`config.mk`:
```
export PLATFORM = asap7
export DESIGN_NAME = strobe_decoder_2x4_flat
export DESIGN_NICKNAME = d
export VERILOG_FILES = /design/src/rtl/strobe_decoder_2x4_pkg.sv /design/src/rtl/strobe_decoder_2x4_if.sv /design/src/rtl/strobe_decoder_2x4_fifo.sv /design/src/rtl/strobe_decoder_2x4.sv /design/src/flat_wrapper.sv
export SDC_FILE = /design/constraint.sdc
export NUM_CORES = 1
export LEC_CHECK = 0
export ABC_AREA = 1
export ABC_CLOCK_PERIOD_IN_PS = 830
export BUFFER_PORTS_ARGS = -buffer_cell BUFx2_ASAP7_75t_R
export CAP_MARGIN = 20
export CORE_MARGIN = 2
export CORE_UTILIZATION = 55
export CORNER = WC
export CTS_CLUSTER_SIZE = 40
export DETAILED_ROUTE_END_ITERATION = 12
export PLACE_DENSITY = 0.77
export SKIP_LAST_GASP = 1
export SLEW_MARGIN = 20
export SYNTH_ARGS = -nofsm -noshare
export SYNTH_HDL_FRONTEND = slang
export SYNTH_HIERARCHICAL = 1
export SYNTH_MINIMUM_KEEP_SIZE = 0
export SYNTH_SLANG_ARGS = --single-unit
```
`constraint.sdc`:
```
# times in ps, capacitances in fF
create_clock -name clk -period 830 [get_ports clk]
set_input_delay 207.5 -clock clk [delete_from_list [all_inputs] [get_ports clk]]
set_output_delay 207.5 -clock clk [all_outputs]
set_load 2 [all_outputs]
```
`src/rtl/strobe_decoder_2x4_pkg.sv`:
```
// Shared types and helpers for the 2x4 strobe decoder.
// Holds the FSM state encoding and the one-hot code decode.
package strobe_dec_pkg;

    localparam int CODE_W = 2;
    localparam int OUT_W  = 4;

    typedef enum logic [1:0] {
        IDLE,
        PULSE,
        GAP
    } state_t;

    function automatic logic [OUT_W-1:0] onehot(
        input logic [CODE_W-1:0] code
    );
        return OUT_W'(1) << code;
    endfunction

endpackage

```
`src/rtl/strobe_decoder_2x4_if.sv`:
```
// Code-input handshake bundle for the strobe decoder.
// The producer drives valid/code; the decoder drives ready.
interface strobe_decoder_2x4_if;
    import strobe_dec_pkg::*;

    logic              in_valid;
    logic [CODE_W-1:0] in_code;
    logic              in_ready;

    modport master (
        output in_valid,
        output in_code,
        input  in_ready
    );

    modport slave (
        input  in_valid,
        input  in_code,
        output in_ready
    );

endinterface

```
`src/rtl/strobe_decoder_2x4_fifo.sv`:
```
// Small code FIFO: power-of-two depth, wrapping pointers.
// Callers guarantee push only when !full and pop only when !empty.
module code_fifo
    import strobe_dec_pkg::*;
#(
    parameter int DEPTH = 4
) (
    input  logic                   clk,
    input  logic                   rst,
    input  logic                   push,
    input  logic                   pop,
    input  logic [CODE_W-1:0]      din,
    output logic [CODE_W-1:0]      head,
    output logic                   full,
    output logic                   empty,
    output logic [$clog2(DEPTH):0] level
);

    localparam int AW = $clog2(DEPTH);

    logic [CODE_W-1:0] mem [DEPTH];
    logic [AW-1:0]     wptr;
    logic [AW-1:0]     rptr;

    always_ff @(posedge clk) begin
        if (push) begin
            mem[wptr] <= din;
        end
    end

    always_ff @(posedge clk or posedge rst) begin
        if (rst) begin
            wptr  <= '0;
            rptr  <= '0;
            level <= '0;
        end else begin
            if (push) wptr <= wptr + 1'b1;
            if (pop)  rptr <= rptr + 1'b1;
            unique case ({push, pop})
                2'b10:   level <= level + 1'b1;
                2'b01:   level <= level - 1'b1;
                default: level <= level;
            endcase
        end
    end

    assign head  = mem[rptr];
    assign full  = (level == (AW+1)'(DEPTH));
    assign empty = (level == '0);

endmodule

```
`src/rtl/strobe_decoder_2x4.sv`:
```
// Buffers 2-bit channel codes and replays each as a one-hot
// strobe of PULSE_LEN cycles followed by GAP_LEN idle cycles.
module strobe_decoder_2x4
    import strobe_dec_pkg::*;
#(
    parameter int DEPTH     = 4,
    parameter int PULSE_LEN = 3,
    parameter int GAP_LEN   = 1
) (
    input  logic                   clk,
    input  logic                   rst,
    input  logic                   enable,
    strobe_decoder_2x4_if.slave    bus,
    output logic [OUT_W-1:0]       dout,
    output logic                   busy,
    output logic [$clog2(DEPTH):0] level,
    output logic                   overflow
);

    localparam int CMAX = (PULSE_LEN > GAP_LEN) ? PULSE_LEN : GAP_LEN;
    localparam int CW   = (CMAX > 1) ? $clog2(CMAX) : 1;
    localparam logic [CW-1:0] PULSE_RLD = CW'(PULSE_LEN - 1);
    localparam logic [CW-1:0] GAP_RLD   = CW'((GAP_LEN > 0) ? GAP_LEN - 1 : 0);

    state_t            state, state_n;
    logic [CW-1:0]     cnt, cnt_n;
    logic [OUT_W-1:0]  dout_n;
    logic [CODE_W-1:0] head;
    logic              full, empty;
    logic              push, pop, launch;

    // ready is forced low while reset is held, not just after the edge
    assign bus.in_ready = !full && !rst;
    assign push         = bus.in_valid && bus.in_ready;
    assign launch       = enable && !empty;
    assign busy         = (state != IDLE);

    code_fifo #(
        .DEPTH (DEPTH)
    ) u_fifo (
        .clk   (clk),
        .rst   (rst),
        .push  (push),
        .pop   (pop),
        .din   (bus.in_code),
        .head  (head),
        .full  (full),
        .empty (empty),
        .level (level)
    );

    always_ff @(posedge clk or posedge rst) begin
        if (rst) begin
            state    <= IDLE;
            cnt      <= '0;
            dout     <= '0;
            overflow <= 1'b0;
        end else begin
            state <= state_n;
            cnt   <= cnt_n;
            dout  <= dout_n;
            if (bus.in_valid && !bus.in_ready) overflow <= 1'b1;
        end
    end

    always_comb begin
        state_n = state;
        cnt_n   = cnt;
        dout_n  = dout;
        pop     = 1'b0;
        unique case (state)
            IDLE: begin
                dout_n = '0;
                if (launch) begin
                    pop     = 1'b1;
                    dout_n  = onehot(head);
                    cnt_n   = PULSE_RLD;
                    state_n = PULSE;
                end
            end
            PULSE: begin
                if (cnt != '0) begin
                    cnt_n = cnt - 1'b1;
                end else if (GAP_LEN > 0) begin
                    dout_n  = '0;
                    cnt_n   = GAP_RLD;
                    state_n = GAP;
                end else if (launch) begin
                    pop     = 1'b1;
                    dout_n  = onehot(head);
                    cnt_n   = PULSE_RLD;
                end else begin
                    dout_n  = '0;
                    state_n = IDLE;
                end
            end
            GAP: begin
                dout_n = '0;
                if (cnt != '0) begin
                    cnt_n = cnt - 1'b1;
                end else if (launch) begin
                    pop     = 1'b1;
                    dout_n  = onehot(head);
                    cnt_n   = PULSE_RLD;
                    state_n = PULSE;
                end else begin
                    state_n = IDLE;
                end
            end
            default: begin
                dout_n  = '0;
                state_n = IDLE;
            end
        endcase
    end

endmodule
```
`src/flat_wrapper.sv`:
```
// flat-port wrapper written by rule: the top's interface ports become plain ports
module strobe_decoder_2x4_flat import strobe_dec_pkg::*;
#(
    parameter int DEPTH     = 4,
    parameter int PULSE_LEN = 3,
    parameter int GAP_LEN   = 1
)
  (clk, rst, enable, dout, busy, level, overflow, bus_in_valid, bus_in_code, bus_in_ready);
  strobe_decoder_2x4_if bus_i ();
  input  logic clk;
  input  logic rst;
  input  logic enable;
  output logic [OUT_W-1:0] dout;
  output logic busy;
  output logic [$clog2(DEPTH):0] level;
  output logic overflow;
  input wire logic [$bits(bus_i.in_valid)-1:0] bus_in_valid;
  input wire logic [$bits(bus_i.in_code)-1:0] bus_in_code;
  output wire logic [$bits(bus_i.in_ready)-1:0] bus_in_ready;
  assign bus_i.in_valid = bus_in_valid;
  assign bus_i.in_code = bus_in_code;
  assign bus_in_ready = bus_i.in_ready;
  strobe_decoder_2x4 #(.DEPTH(DEPTH), .PULSE_LEN(PULSE_LEN), .GAP_LEN(GAP_LEN)) u_core (.clk(clk), .rst(rst), .enable(enable), .bus(bus_i), .dout(dout), .busy(busy), .level(level), .overflow(overflow));
endmodule
```
==> results.txt, run 1 <==
* # resized after CTS: 0
* Setup TNS: 0 ps
- Hold crit path type: reg -> reg
- Critical-path top delay cell: DFFASRHQNx1
* Die Y-Extent: 10.2 µm
- Endpoint of the worst hold-timing path: u_core/u_fifo/mem[1][1]
- Detail Route Antenna Nets: 0
- Port-buffer cells: 15
- In the routed design, unresolved DRC markers number 0.
* Antenna fix cells: 0
* Post-CTS Setup Inserts: 0
* Vias per inst: 5.35
- Initial drt markers: 30
- Clock tree synthesis selected as its root buffer the cell BUFx2.
- Commonest cells after routing, fill and taps aside: 27 x INVx1, 18 x BUFx2, 18 x NAND2x1
* Number of buffers inserted for hold repair after clock tree synthesis: 0
- Once the floorplan was initialized, standard cells occupied 58.1% of the core.
* Number of buffers added by the clock tree synthesis step: 3
- The clock passes through at most 2 buffers.
- Slack of the worst reg-to-reg path: 327 ps
* Power Dens Cells: 6680 nW/µm²
- Total count of hold-check failures in the final report: 0
- The worst path uses 66.4% of the clock period.
- H-Tree Depth: 1
* Clock period minus worst slack: 551 ps
- Leading cell type in the layout, fill and taps excluded: INVx1
- Filler cell count in the final layout: 204
- Timing would allow up to 1.81 GHz.
- Final number of max-transition violations: 0
* Clock latency on the worst-skew pair: 75 ps
* Number of library cell types mapped by synthesis: 28
* Maximum cell stage delay along the critical path: 127 ps
- Util after Layout: 65.0%
- The wire-length estimate of the detail-placed layout is 255 µm.
- Worst Path Required: 623 ps
- The synthesized design contains 24 register bits.
- Worst-case setup margin in the final layout: 279 ps
* Cell depth of the worst flop-to-flop path: 9
- The pre-antenna-repair detailed-routing pass consisted of 3 iterations.
- Syn Inst Count: 152
* Mean Syn Cell Area: 0.139 µm²
- Clock-pin slew was measured on the worst setup and hold paths at 68 ps.
* FF-to-FF Start: u_core/u_fifo/level[1]
- TritonCTS Sinks: 24
* Die footprint: 104 µm²
* Sequential-to-total area share from yosys stat: 39.9%
- Average wire length per cell after detail routing: 1.33 µm
- The worst register-to-register path ends at u_core/u_fifo/level[0].
- Largest fanout on the critical path: 6
* GP Congestion: 0.502
- The run finished with clean final reports.
- The net count of the finished layout is 189.
- Number of vias in the routed layout: 1208
* Total overflow reported by the global router: 0
- I/O pin count: 16
- The worst hold path begins at u_core/u_fifo/mem[1][1].
- The worst setup path is captured at an output pin.
- Setup violations remaining at the end of the flow were counted as 0.
- Area growth syn-to-layout: 11.8%
- Setup repair after global routing left no endpoint under its margin.
* Worst EP arrival: 344 ps
- Worst slew margin relative to its limit: 54.2%
- Number of standard-cell rows in the floorplan: 22
- Crit path cell chain: NAND2x2 -> NOR2x1 -> NOR2x1 -> BUFx2
* Worst IR drop on VDD: 1.71 mV
- Clock tree from TritonCTS: done
- For this design the static power due to leakage is 219 nW.
- At the pin with the least slew margin, the transition time is 147 ps.
* X dimension of the die: 10.2 µm
- The setup path with the least slack is of type reg -> out.
- Post-Syn Area: 21.1 µm²
- The cell that appears most often on the critical path is NOR2x1.
- Global-route wire length before repair: 522 µm
* Worst slack at placement: 285 ps
- The number of global-route vias before repair was 1220.
- Maximum number of pins on one net before global-route repair: 15
- During synthesis, Yosys emitted a total of 34 warnings.
- For the final database, setup skew stands at 8.03 ps.
* Total routing usage reported by global routing: 3.86%
* Total Routed Length: 301 µm
* Hold path depth: 1
- Max-cap violations in this run came to 0.
* Startpoint Class: flip-flop
- Proportion of layout cells with a drive suffix above 1: 30.8%
- Placeable core region: 36.2 µm²
layer usage:
metal | track usage [%] | part of all wire, % | routed length [µm] | vias to the layer above
M2 | 7.48 | 37 | 111 | 662
M6 | 0 | 0 | 0 | 0
M5 | 1.19 | 3.7 | 11 | 0
M1 | - | - | - | 505
M7 | 0 | 0 | 0 | -
M4 | 1.44 | 5.0 | 15 | 13
M3 | 8.49 | 54 | 162 | 28
state kept, by name, summed over array words and instances (netlist names):
register,flops
u_core/u_fifo/level,3
u_core/dout,4
u_core/state,2
u_core/cnt,2
u_core/u_fifo/mem,8
u_core/overflow,1
u_core/u_fifo/wptr,2
u_core/u_fifo/rptr,2
synthesized netlist by cell type:
cell         count  share of area (%)
INVx1           27                5.6
XNOR2x2          2                1.5
INVx3            1               0.35
NAND2x1         18                7.5
INVx2            1               0.28
NAND2x2          7                4.8
NOR3x1           1               0.76
AO21x2           1               0.48
INVx4            1               0.42
NOR2x1          14                5.8
DFFHQNx1         8                 11
AO21x1           4                1.7
DFFASRHQNx1     16                 29
NAND3x1          3                2.3
OA21x2          11                5.3
OAI22x1          2                1.4
NOR2x2           3                2.1
INVx5            2               0.97
AND2x2           3                1.2
TIEHIx1          2               0.42
AND2x4           1               0.69
OAI21x1         10                5.5
BUFx12f          3                3.7
XOR2x2           3                2.3
AOI21x1          5                2.8
AND3x4           1               0.97
OR3x1            1               0.42
AOI211x1         1               0.83
worst max-delay path, delay by kind of cell, from the launching register on:
kind	cells	cell delay (ps)
AND/OR/NAND/NOR	3	103
flip-flops	1	127
buffers and inverters	1	38
cell families (layout without fill, tap and decap cells):
| logic type | count (synthesis) | after routing | synth area share (%) |
|---|---|---|---|
| compound gates | 34 | 34 | 18.0 |
| flops | 24 | 24 | 39.9 |
| xor+xnor | 5 | 5 | 3.81 |
| other cells | 2 | 16 | 0.415 |
| simple gates | 52 | 52 | 26.6 |
| buf+inv | 35 | 51 | 11.3 |
power by group:
part | total (mW) | internal (mW) | switching (mW)
registers | 0.0617 | 0.0466 | 0.0150
clock network | 0.0119 | 0.00338 | 0.00849
logic | 0.0839 | 0.0384 | 0.0453
worst max path at each step:
stage	to	start	depth (start not counted)	slack, ps
2_1_floorplan	u_core/u_fifo/level[0]	enable	8	332
3_3_place_gp	u_core/u_fifo/level[0]	enable	9	289
3_5_place_dp	u_core/u_fifo/level[0]	enable	9	285
4_1_cts	bus_in_ready	u_core/u_fifo/level[1]	4	276
5_1_grt	bus_in_ready	u_core/u_fifo/level[1]	4	262
6_report	bus_in_ready	u_core/u_fifo/level[1]	4	279
metrics by stage:
stage | power [mW] | hold slack, ps | area [µm²] | std cells
final | 0.157 | 75.8 | 23.6 | 226
after global routing | 0.164 | 79.1 | 23.6 | 226
after CTS | 0.159 | 76.1 | 23.6 | 226
after detailed placement | 0.147 | 77.6 | 23.3 | 222
after global placement | 0.146 | 76.9 | 23.3 | 222
after floorplan | 0.140 | 73.2 | 21.7 | 166
cell type report:
cell class / count / area, µm² / share of cell area (%)
clock buffer: 3 / 0.219 / 0.928
clock inverter: 1 / 0.0729 / 0.309
inverter: 32 / 1.60 / 6.81
multi-input combinational: 91 / 10.2 / 43.3
sequential: 24 / 8.40 / 35.6
tap: 44 / 1.28 / 5.45
tie: 16 / 0.700 / 2.97
timing repair buffer: 15 / 1.09 / 4.64
Power figures use the tool's default switching activity.
==> inputs of run 2 (changes only) <==
ABC_CLOCK_PERIOD_IN_PS = 480   (was 830)
CORE_UTILIZATION = 53   (was 55)
clock period = 480 ps   (was 830 ps; I/O delays follow)
==> results.txt, run 2 (synthesis gave the netlist of run 1 again) <==
- The internal power component was 0.156 mW (+77%).
* F_max: 2.22 GHz
- Share of the clock period used by the worst path: 93.8%
* Part of the power in the clock network: 7.4% (about the same)
- The slew at the pin with the worst max-slew slack came to 119 ps (-27.9 ps).
- Longest Clk Path Bufs: 2 (unchanged)
- Reg area: 8.40 µm² (unchanged)
- The remaining global-route overflow was 0 (unchanged).
- The switching share of power came to 43.3% (-0.45 points).
- The global-route wire length before repair was 519 µm (-0.57%).
- Port-buffer cells: 15 (unchanged)
- The final-report hold violation count came to 0 (unchanged).
* Switching pwr: 0.119 mW (+74%)
- Leading cell type in the layout, fill and taps excluded: INVx1
- The worst setup path is captured at a flip-flop.
* Die footprint: 106 µm² (+2.3%)
- Number of buffers inserted for hold repair after clock tree synthesis: 0 (unchanged)
- The area taken by multi-input logic gates is 10.2 µm² (unchanged).
- Area growth syn-to-layout: 13.9%
- Number of buffers added by the clock tree synthesis step: 3 (unchanged)
* Proportion of layout cells with a drive suffix above 1: 33.0% (+2.2 points)
- Die Y-Extent: 10.3 µm (+1.1%)
- The clock-pin slew on the worst setup and hold paths was 68 ps (about the same).
- The aggregate global-route resource usage is 3.71% (-0.15 points).
- X dimension of the die: 10.3 µm (+1.1%)
* Worst IR drop on VDD: 3.22 mV (+88%)
* Startpoint Class: flip-flop
- Maximum number of pins on one net before global-route repair: 15 (unchanged)
- Commonest cells after routing, fill and taps aside: 27 x INVx1, 24 x BUFx2, 18 x NAND2x1
- The number of buffers inserted by post-CTS setup repair came to 0 (unchanged).
- The total DRC errors in the routed layout was 0 (unchanged).
* Buffer cell driving the clock tree root: BUFx2
* Via count of the first global-routing pass: 1203 (-1.4%)
- Detail Route Antenna Nets: 0 (unchanged)
* Worst Path Required: 535 ps (-87 ps)
* Number of standard-cell rows in the floorplan: 22 (unchanged)
- Util after Layout: 65.1% (about the same)
* Power Dens Cells: 11500 nW/µm² (+72%)
- Clock period minus worst slack: 450 ps
- Filler cell count in the final layout: 207 (+1.5%)
* Relative contribution of combinational cells to total power: 55.5% (+2.2 points)
- Flop pwr share: 37.1% (-2.1 points)
* Detailed-router iteration count before antenna repair: 2 (-1)
* Initial drt markers: 8 (-73%)
- The worst max-slew margin expressed relative to the limit is 62.9% (+8.7 points).
* Hold crit path type: in -> async
- Number of nets in the finished design: 195 (+3.2%)
- Max-Cap Viols: 0 (unchanged)
- The total negative slack for setup checks was 0 ps (unchanged).
* RSZ-0062 raised after global routing: no
- Setup skew after layout: 8.42 ps (+0.398 ps)
* Average wire length per cell after detail routing: 1.29 µm (-2.9%)
- Clock tree from TritonCTS: done
- The diode insertion count for antenna repair was 0 (unchanged).
* GP Congestion: 0.508 (+1.2%)
- The worst setup path is of the reg -> reg kind.
- The total via count after detailed routing came to 1244 (+3.0%).
* Vias per inst: 5.36 (+0.32%)
- # resized after CTS: 0 (unchanged)
- The total setup violations reported at the end of the flow came to 0 (unchanged).
* Placeable core region: 36.9 µm² (+1.8%)
* Worst EP arrival: 505 ps (+162 ps)
- The flow ran to the end, and the final reports show no timing, DRC or antenna violations.
* Final number of max-transition violations: 0 (unchanged)
- TritonCTS Sinks: 24 (unchanged)
* Largest fanout on the critical path: 4 (-2)
- The number of primary I/O pins was 16 (unchanged).
* Total Routed Length: 300 µm (-0.33%)
- The sum of net half-perimeters after detailed placement is 259 µm (+1.5%).
- The static leakage power was 225 nW (+2.9%).
- The source-to-sink clock delay at the later pin of the worst-skew pair came to 75 ps (about the same).
- Initial Util: 57.1% (-1.0 points)
- The flip-flop count of the largest register after layout is 8 (unchanged).
- Largest reg by FF count: u_core/u_fifo/mem
- The number of H-tree levels was 1 (unchanged).
- The largest registers in the layout are u_core/u_fifo/mem: 8 flops, u_core/dout: 4 flops, u_core/u_fifo/level: 3 flops.
-- run 2: cell types whose count changed in the layout (fill, tap and decap cells not counted), sizes merged --
cell / change
BUF: +6
-- run 2: power groups by stage --
stage / registers [mW] / clock network [mW] / logic (mW)
after floorplan: 0.102 / 0 / 0.139
after global placement: 0.104 / 0 / 0.152
after detailed placement: 0.104 / 0 / 0.155
after CTS: 0.103 / 0.0207 / 0.155
after global routing: 0.104 / 0.0222 / 0.163
final: 0.102 / 0.0204 / 0.153
-- run 2: area by class of cell --
| class | instances | area share [%] |
|---|---|---|
| clock buffer | 3 | 0.911 |
| inverter | 32 | 6.68 |
| timing repair buffer | 21 | 6.38 |
| tap | 44 | 5.35 |
| sequential | 24 | 35.0 |
| multi-input combinational | 91 | 42.5 |
| tie | 16 | 2.92 |
| clock inverter | 1 | 0.304 |
-- run 2: path summary, 6_finish.rpt --
| kind | from | end | slack [ps] | cells after the start |
|---|---|---|---|---|
| setup / recovery | u_core/u_fifo/level[1] | u_core/u_fifo/level[0] | 30 | 9 |
| hold / removal | rst | u_core/u_fifo/rptr[0] | 56 | 2 |
| setup reg to reg | u_core/u_fifo/level[1] | u_core/u_fifo/level[0] | 30 | 9 |
| hold reg to reg | u_core/u_fifo/mem[1][1] | u_core/u_fifo/mem[1][1] | 75 | 1 |
| max in group asynchronous | rst | u_core/cnt[0] | 378 | 2 |
| min in group clk | bus_in_valid | u_core/overflow | 65 | 2 |
-- run 2: metal layers --
metal  wire (µm)  GRT usage, %
M4            16          1.26
M6             0             0
M2           106          6.95
M5            11          1.37
M3           165          8.26
M7             0             0
-- run 2: worst max-delay path, cell delays in order (launching register included) --
cell	delay, ps
DFFASRHQNx1	129
NAND2x2	40
NOR2x1	29
NOR3x1	41
NAND2x2	19
INVx1	40
INVx2	25
NAND2x1	35
NAND2x2	23
XOR2x2	51
-- run 2: stage by stage --
stage                     cells  area [µm²]  worst slack (ps)  hold WS (ps)  power (mW)
after CTS                   232        24.0              27.6          57.0       0.278
after global placement      228        23.7              41.4          77.1       0.256
final                       232        24.0              29.7          55.8       0.276
after floorplan             166        21.7              2.73          73.2       0.241
after global routing        232        24.0              9.84          53.2       0.289
after detailed placement    228        23.7              32.1          77.3       0.259
==> inputs of run 3 (changes only) <==
ABC_CLOCK_PERIOD_IN_PS = 500   (was 480)
CORE_UTILIZATION = 55   (was 53)
clock period = 500 ps   (was 480 ps; I/O delays follow)
==> results.txt, run 3 (synthesis gave the netlist of run 1 again) <==
- Part of the power in the clock network: 7.8% (+0.4 points)
- Port-buffer cells: 15 (unchanged)
* Number of nets in the finished design: 196 (+0.51%)
- The average routed wire per standard cell is 1.33 µm (+2.9%).
- Max-Cap Viols: 0 (unchanged)
- Signal routing reaches up to M5.
- Commonest cells after routing, fill and taps aside: 27 x INVx1, 25 x BUFx2, 18 x NAND2x1
* Initial drt markers: 2 (-6)
* Global-route wire length before repair: 536 µm (+3.3%)
* Placeable core region: 36.2 µm² (-1.7%)
- Number of standard-cell rows in the floorplan: 22 (unchanged)
- Detail Route Antenna Nets: 0 (unchanged)
- Post-CTS Setup Inserts: 0 (unchanged)
- The detailed-routing wirelength on M2 came to 112 µm (+5.7%).
* Internal Pwr Total: 0.153 mW (-2.1%)
- The flip-flop count of the largest register after layout is 8 (unchanged).
- Setup skew after layout: 5.28 ps (-3.14 ps)
- Counting flops per register, the top entry is u_core/u_fifo/mem.
- Sort of element at the end of the critical path: output pin
* Top cell family by delay on the critical path: flip-flops
- Worst Path Required: 375 ps (-160 ps)
- Critical path startpoint: u_core/u_fifo/level[1]
* Number of buffers added by the clock tree synthesis step: 3 (unchanged)
- Switching fraction of total power: 43.0% (-0.30 points)
- I/O pin count: 16 (unchanged)
- The total via count after detailed routing is 1261 (+1.4%).
* Proportion of layout cells with a drive suffix above 1: 33.3% (+0.35 points)
* Relative contribution of combinational cells to total power: 55.9% (+0.4 points)
- The per-cell via count in the routed design is 5.41 (+0.93%).
- The pin count of the biggest net entering global routing is 14 (-1).
- Share of the clock period used by the worst path: 95.7%
* TritonCTS Sinks: 24 (unchanged)
* Area growth syn-to-layout: 14.5%
- X dimension of the die: 10.2 µm (-1.1%)
- Slack of the worst reg-to-reg path: 47 ps (+17 ps)
- H-Tree Depth: 1 (unchanged)
- Total overflow reported by the global router: 0 (unchanged)
- The total setup violations reported at the end of the flow is 0 (unchanged).
* Number of buffers inserted for hold repair after clock tree synthesis: 0 (unchanged)
- The aggregate global-route resource usage came to 3.93% (+0.22 points).
* Clock period minus worst slack: 478 ps
- Flop pwr share: 36.3% (-0.8 points)
- The worst hold path belongs to the class in -> async.
* Worst slew margin relative to its limit: 61.2% (-1.7 points)
* Crit path buffers/inverters: 2 (unchanged)
* Destination of the worst register-to-register timing path: u_core/u_fifo/mem[2][1]
- The logic depth of the worst setup path including buffers is 5 (-4).
* GP Congestion: 0.497 (-2.3%)
* Setup TNS: 0 ps (unchanged)
- Clock latency on the worst-skew pair: 72 ps (-2 ps)
- The diode insertion count for antenna repair is 0 (unchanged).
- The highest cell delay on the worst timing path came to 119 ps (-10 ps).
- The largest individual stage delay along the critical path comes from the cell DFFASRHQNx1.
- Placed Cells incl. Taps: 227 (-0.44%)
- Buffer cell driving the clock tree root: BUFx2
* Startpoint Class: flip-flop
- Setup repair after global routing left no endpoint under its margin.
- The die span in y is 10.2 µm (-1.1%).
* Clock slew at the register clock pins of the worst setup and hold paths: 63 ps (-4 ps)
- Final cell count without fillers: 233 (+0.43%)
- The most critical setup path has its endpoint at bus_in_ready.
* Run status: finished, final reports clean
- The final number of max-transition violations is 0 (unchanged).
- The worst supply voltage drop on vdd is 3.71 mV (+15%).
- Total Routed Length: 310 µm (+3.3%)
- The routed wire length on M3 was 166 µm (+0.61%).
- The worst setup path is of the reg -> out kind.
- The post-cts repair resize count is 0 (unchanged).
* Longest Clk Path Bufs: 2 (unchanged)
* Via count of the first global-routing pass: 1295 (+7.6%)
- Largest fanout on the critical path: 5 (+1)
- The static leakage power is 227 nW (+0.72%).
- The die area came to 104 µm² (-2.2%).
- Detailed-router iteration count before antenna repair: 2 (unchanged)
- The power per standard cell area is 11200 nW/µm² (-3.1%).
- Timing would allow up to 2.09 GHz.
- The worst reg2reg path depth was 9 (unchanged).
- M4 routed WL: 19 µm (+19%)
* Crit path cell chain: NAND2x2 -> BUFx2 -> NOR2x1 -> NOR2x1 -> BUFx2
- In the final layout, the registers with the most flip-flops are u_core/u_fifo/mem: 8 flops, u_core/dout: 4 flops, u_core/u_fifo/level: 3 flops.
- The sum of net half-perimeters after detailed placement came to 261 µm (+1.0%).
- The power dissipated by switching net loads was 0.116 mW (-3.2%).
* Remaining design rule violation count: 0 (unchanged)
- The data arrival time of the critical path was 353 ps (-152 ps).
- The slew at the pin with the worst max-slew slack is 124 ps (+5.30 ps).
- FF-to-FF Start: u_core/u_fifo/level[1]
- Total count of hold-check failures in the final report: 0 (unchanged)
- TritonCTS built the clock tree.
- Leading cell type in the layout, fill and taps excluded: INVx1
- Initial Util: 58.1% (+1.0 points)
-- run 3: worst min path at each step --
stage | startpoint | endpoint | slack (ps) | cells past startpoint
6_report | rst | u_core/u_fifo/rptr[1] | 65 | 2
5_1_grt | rst | u_core/u_fifo/level[2] | 62 | 2
4_1_cts | rst | u_core/u_fifo/rptr[0] | 65 | 2
3_5_place_dp | u_core/u_fifo/mem[1][1] | u_core/u_fifo/mem[1][1] | 77 | 1
3_3_place_gp | u_core/u_fifo/mem[1][1] | u_core/u_fifo/mem[1][1] | 77 | 1
2_1_floorplan | u_core/u_fifo/mem[1][0] | u_core/u_fifo/mem[1][0] | 73 | 1
-- run 3: area by class of cell --
cell class                      count  area [µm²]
Fill cell                         196        12.1
Multi-Input combinational cell     91        10.2
Sequential cell                    24        8.40
Timing Repair Buffer               22        1.60
Inverter                           32        1.60
Tap cell                           44        1.28
Tie cell                           16       0.700
Clock buffer                        4       0.335
-- run 3: power by group through the flow --
stage	clock network (mW)	logic, mW	registers [mW]
2_1_floorplan	0	0.133	0.0980
4_1_cts	0.0213	0.149	0.0984
3_3_place_gp	0	0.146	0.0995
6_report	0.0210	0.150	0.0975
3_5_place_dp	0	0.149	0.100
5_1_grt	0.0226	0.159	0.0990
-- run 3: routing by layer --
| metal | vias up | GRT usage [%] |
|---|---|---|
| M1 | 519 | - |
| M2 | 684 | 7.56 |
| M3 | 44 | 8.67 |
| M4 | 14 | 1.40 |
| M5 | 0 | 1.32 |
| M6 | 0 | 0 |
| M7 | - | 0 |
-- run 3: through the flow --
| stage | hold WS (ps) | worst slack, ps | power (mW) | area, µm² | utilization, % |
|---|---|---|---|---|---|
| 4_1_cts | 65.1 | 5.50 | 0.269 | 24.0 | 66.1 |
| 5_1_grt | 62.1 | 3.21 | 0.280 | 24.1 | 66.5 |
| 2_1_floorplan | 73.2 | 22.7 | 0.231 | 21.7 | - |
| 3_5_place_dp | 77.0 | 37.6 | 0.249 | 23.6 | 65.2 |
| 6_report | 65.1 | 21.5 | 0.269 | 24.1 | 66.5 |
| 3_3_place_gp | 76.8 | 42.0 | 0.246 | 23.6 | 65.2 |
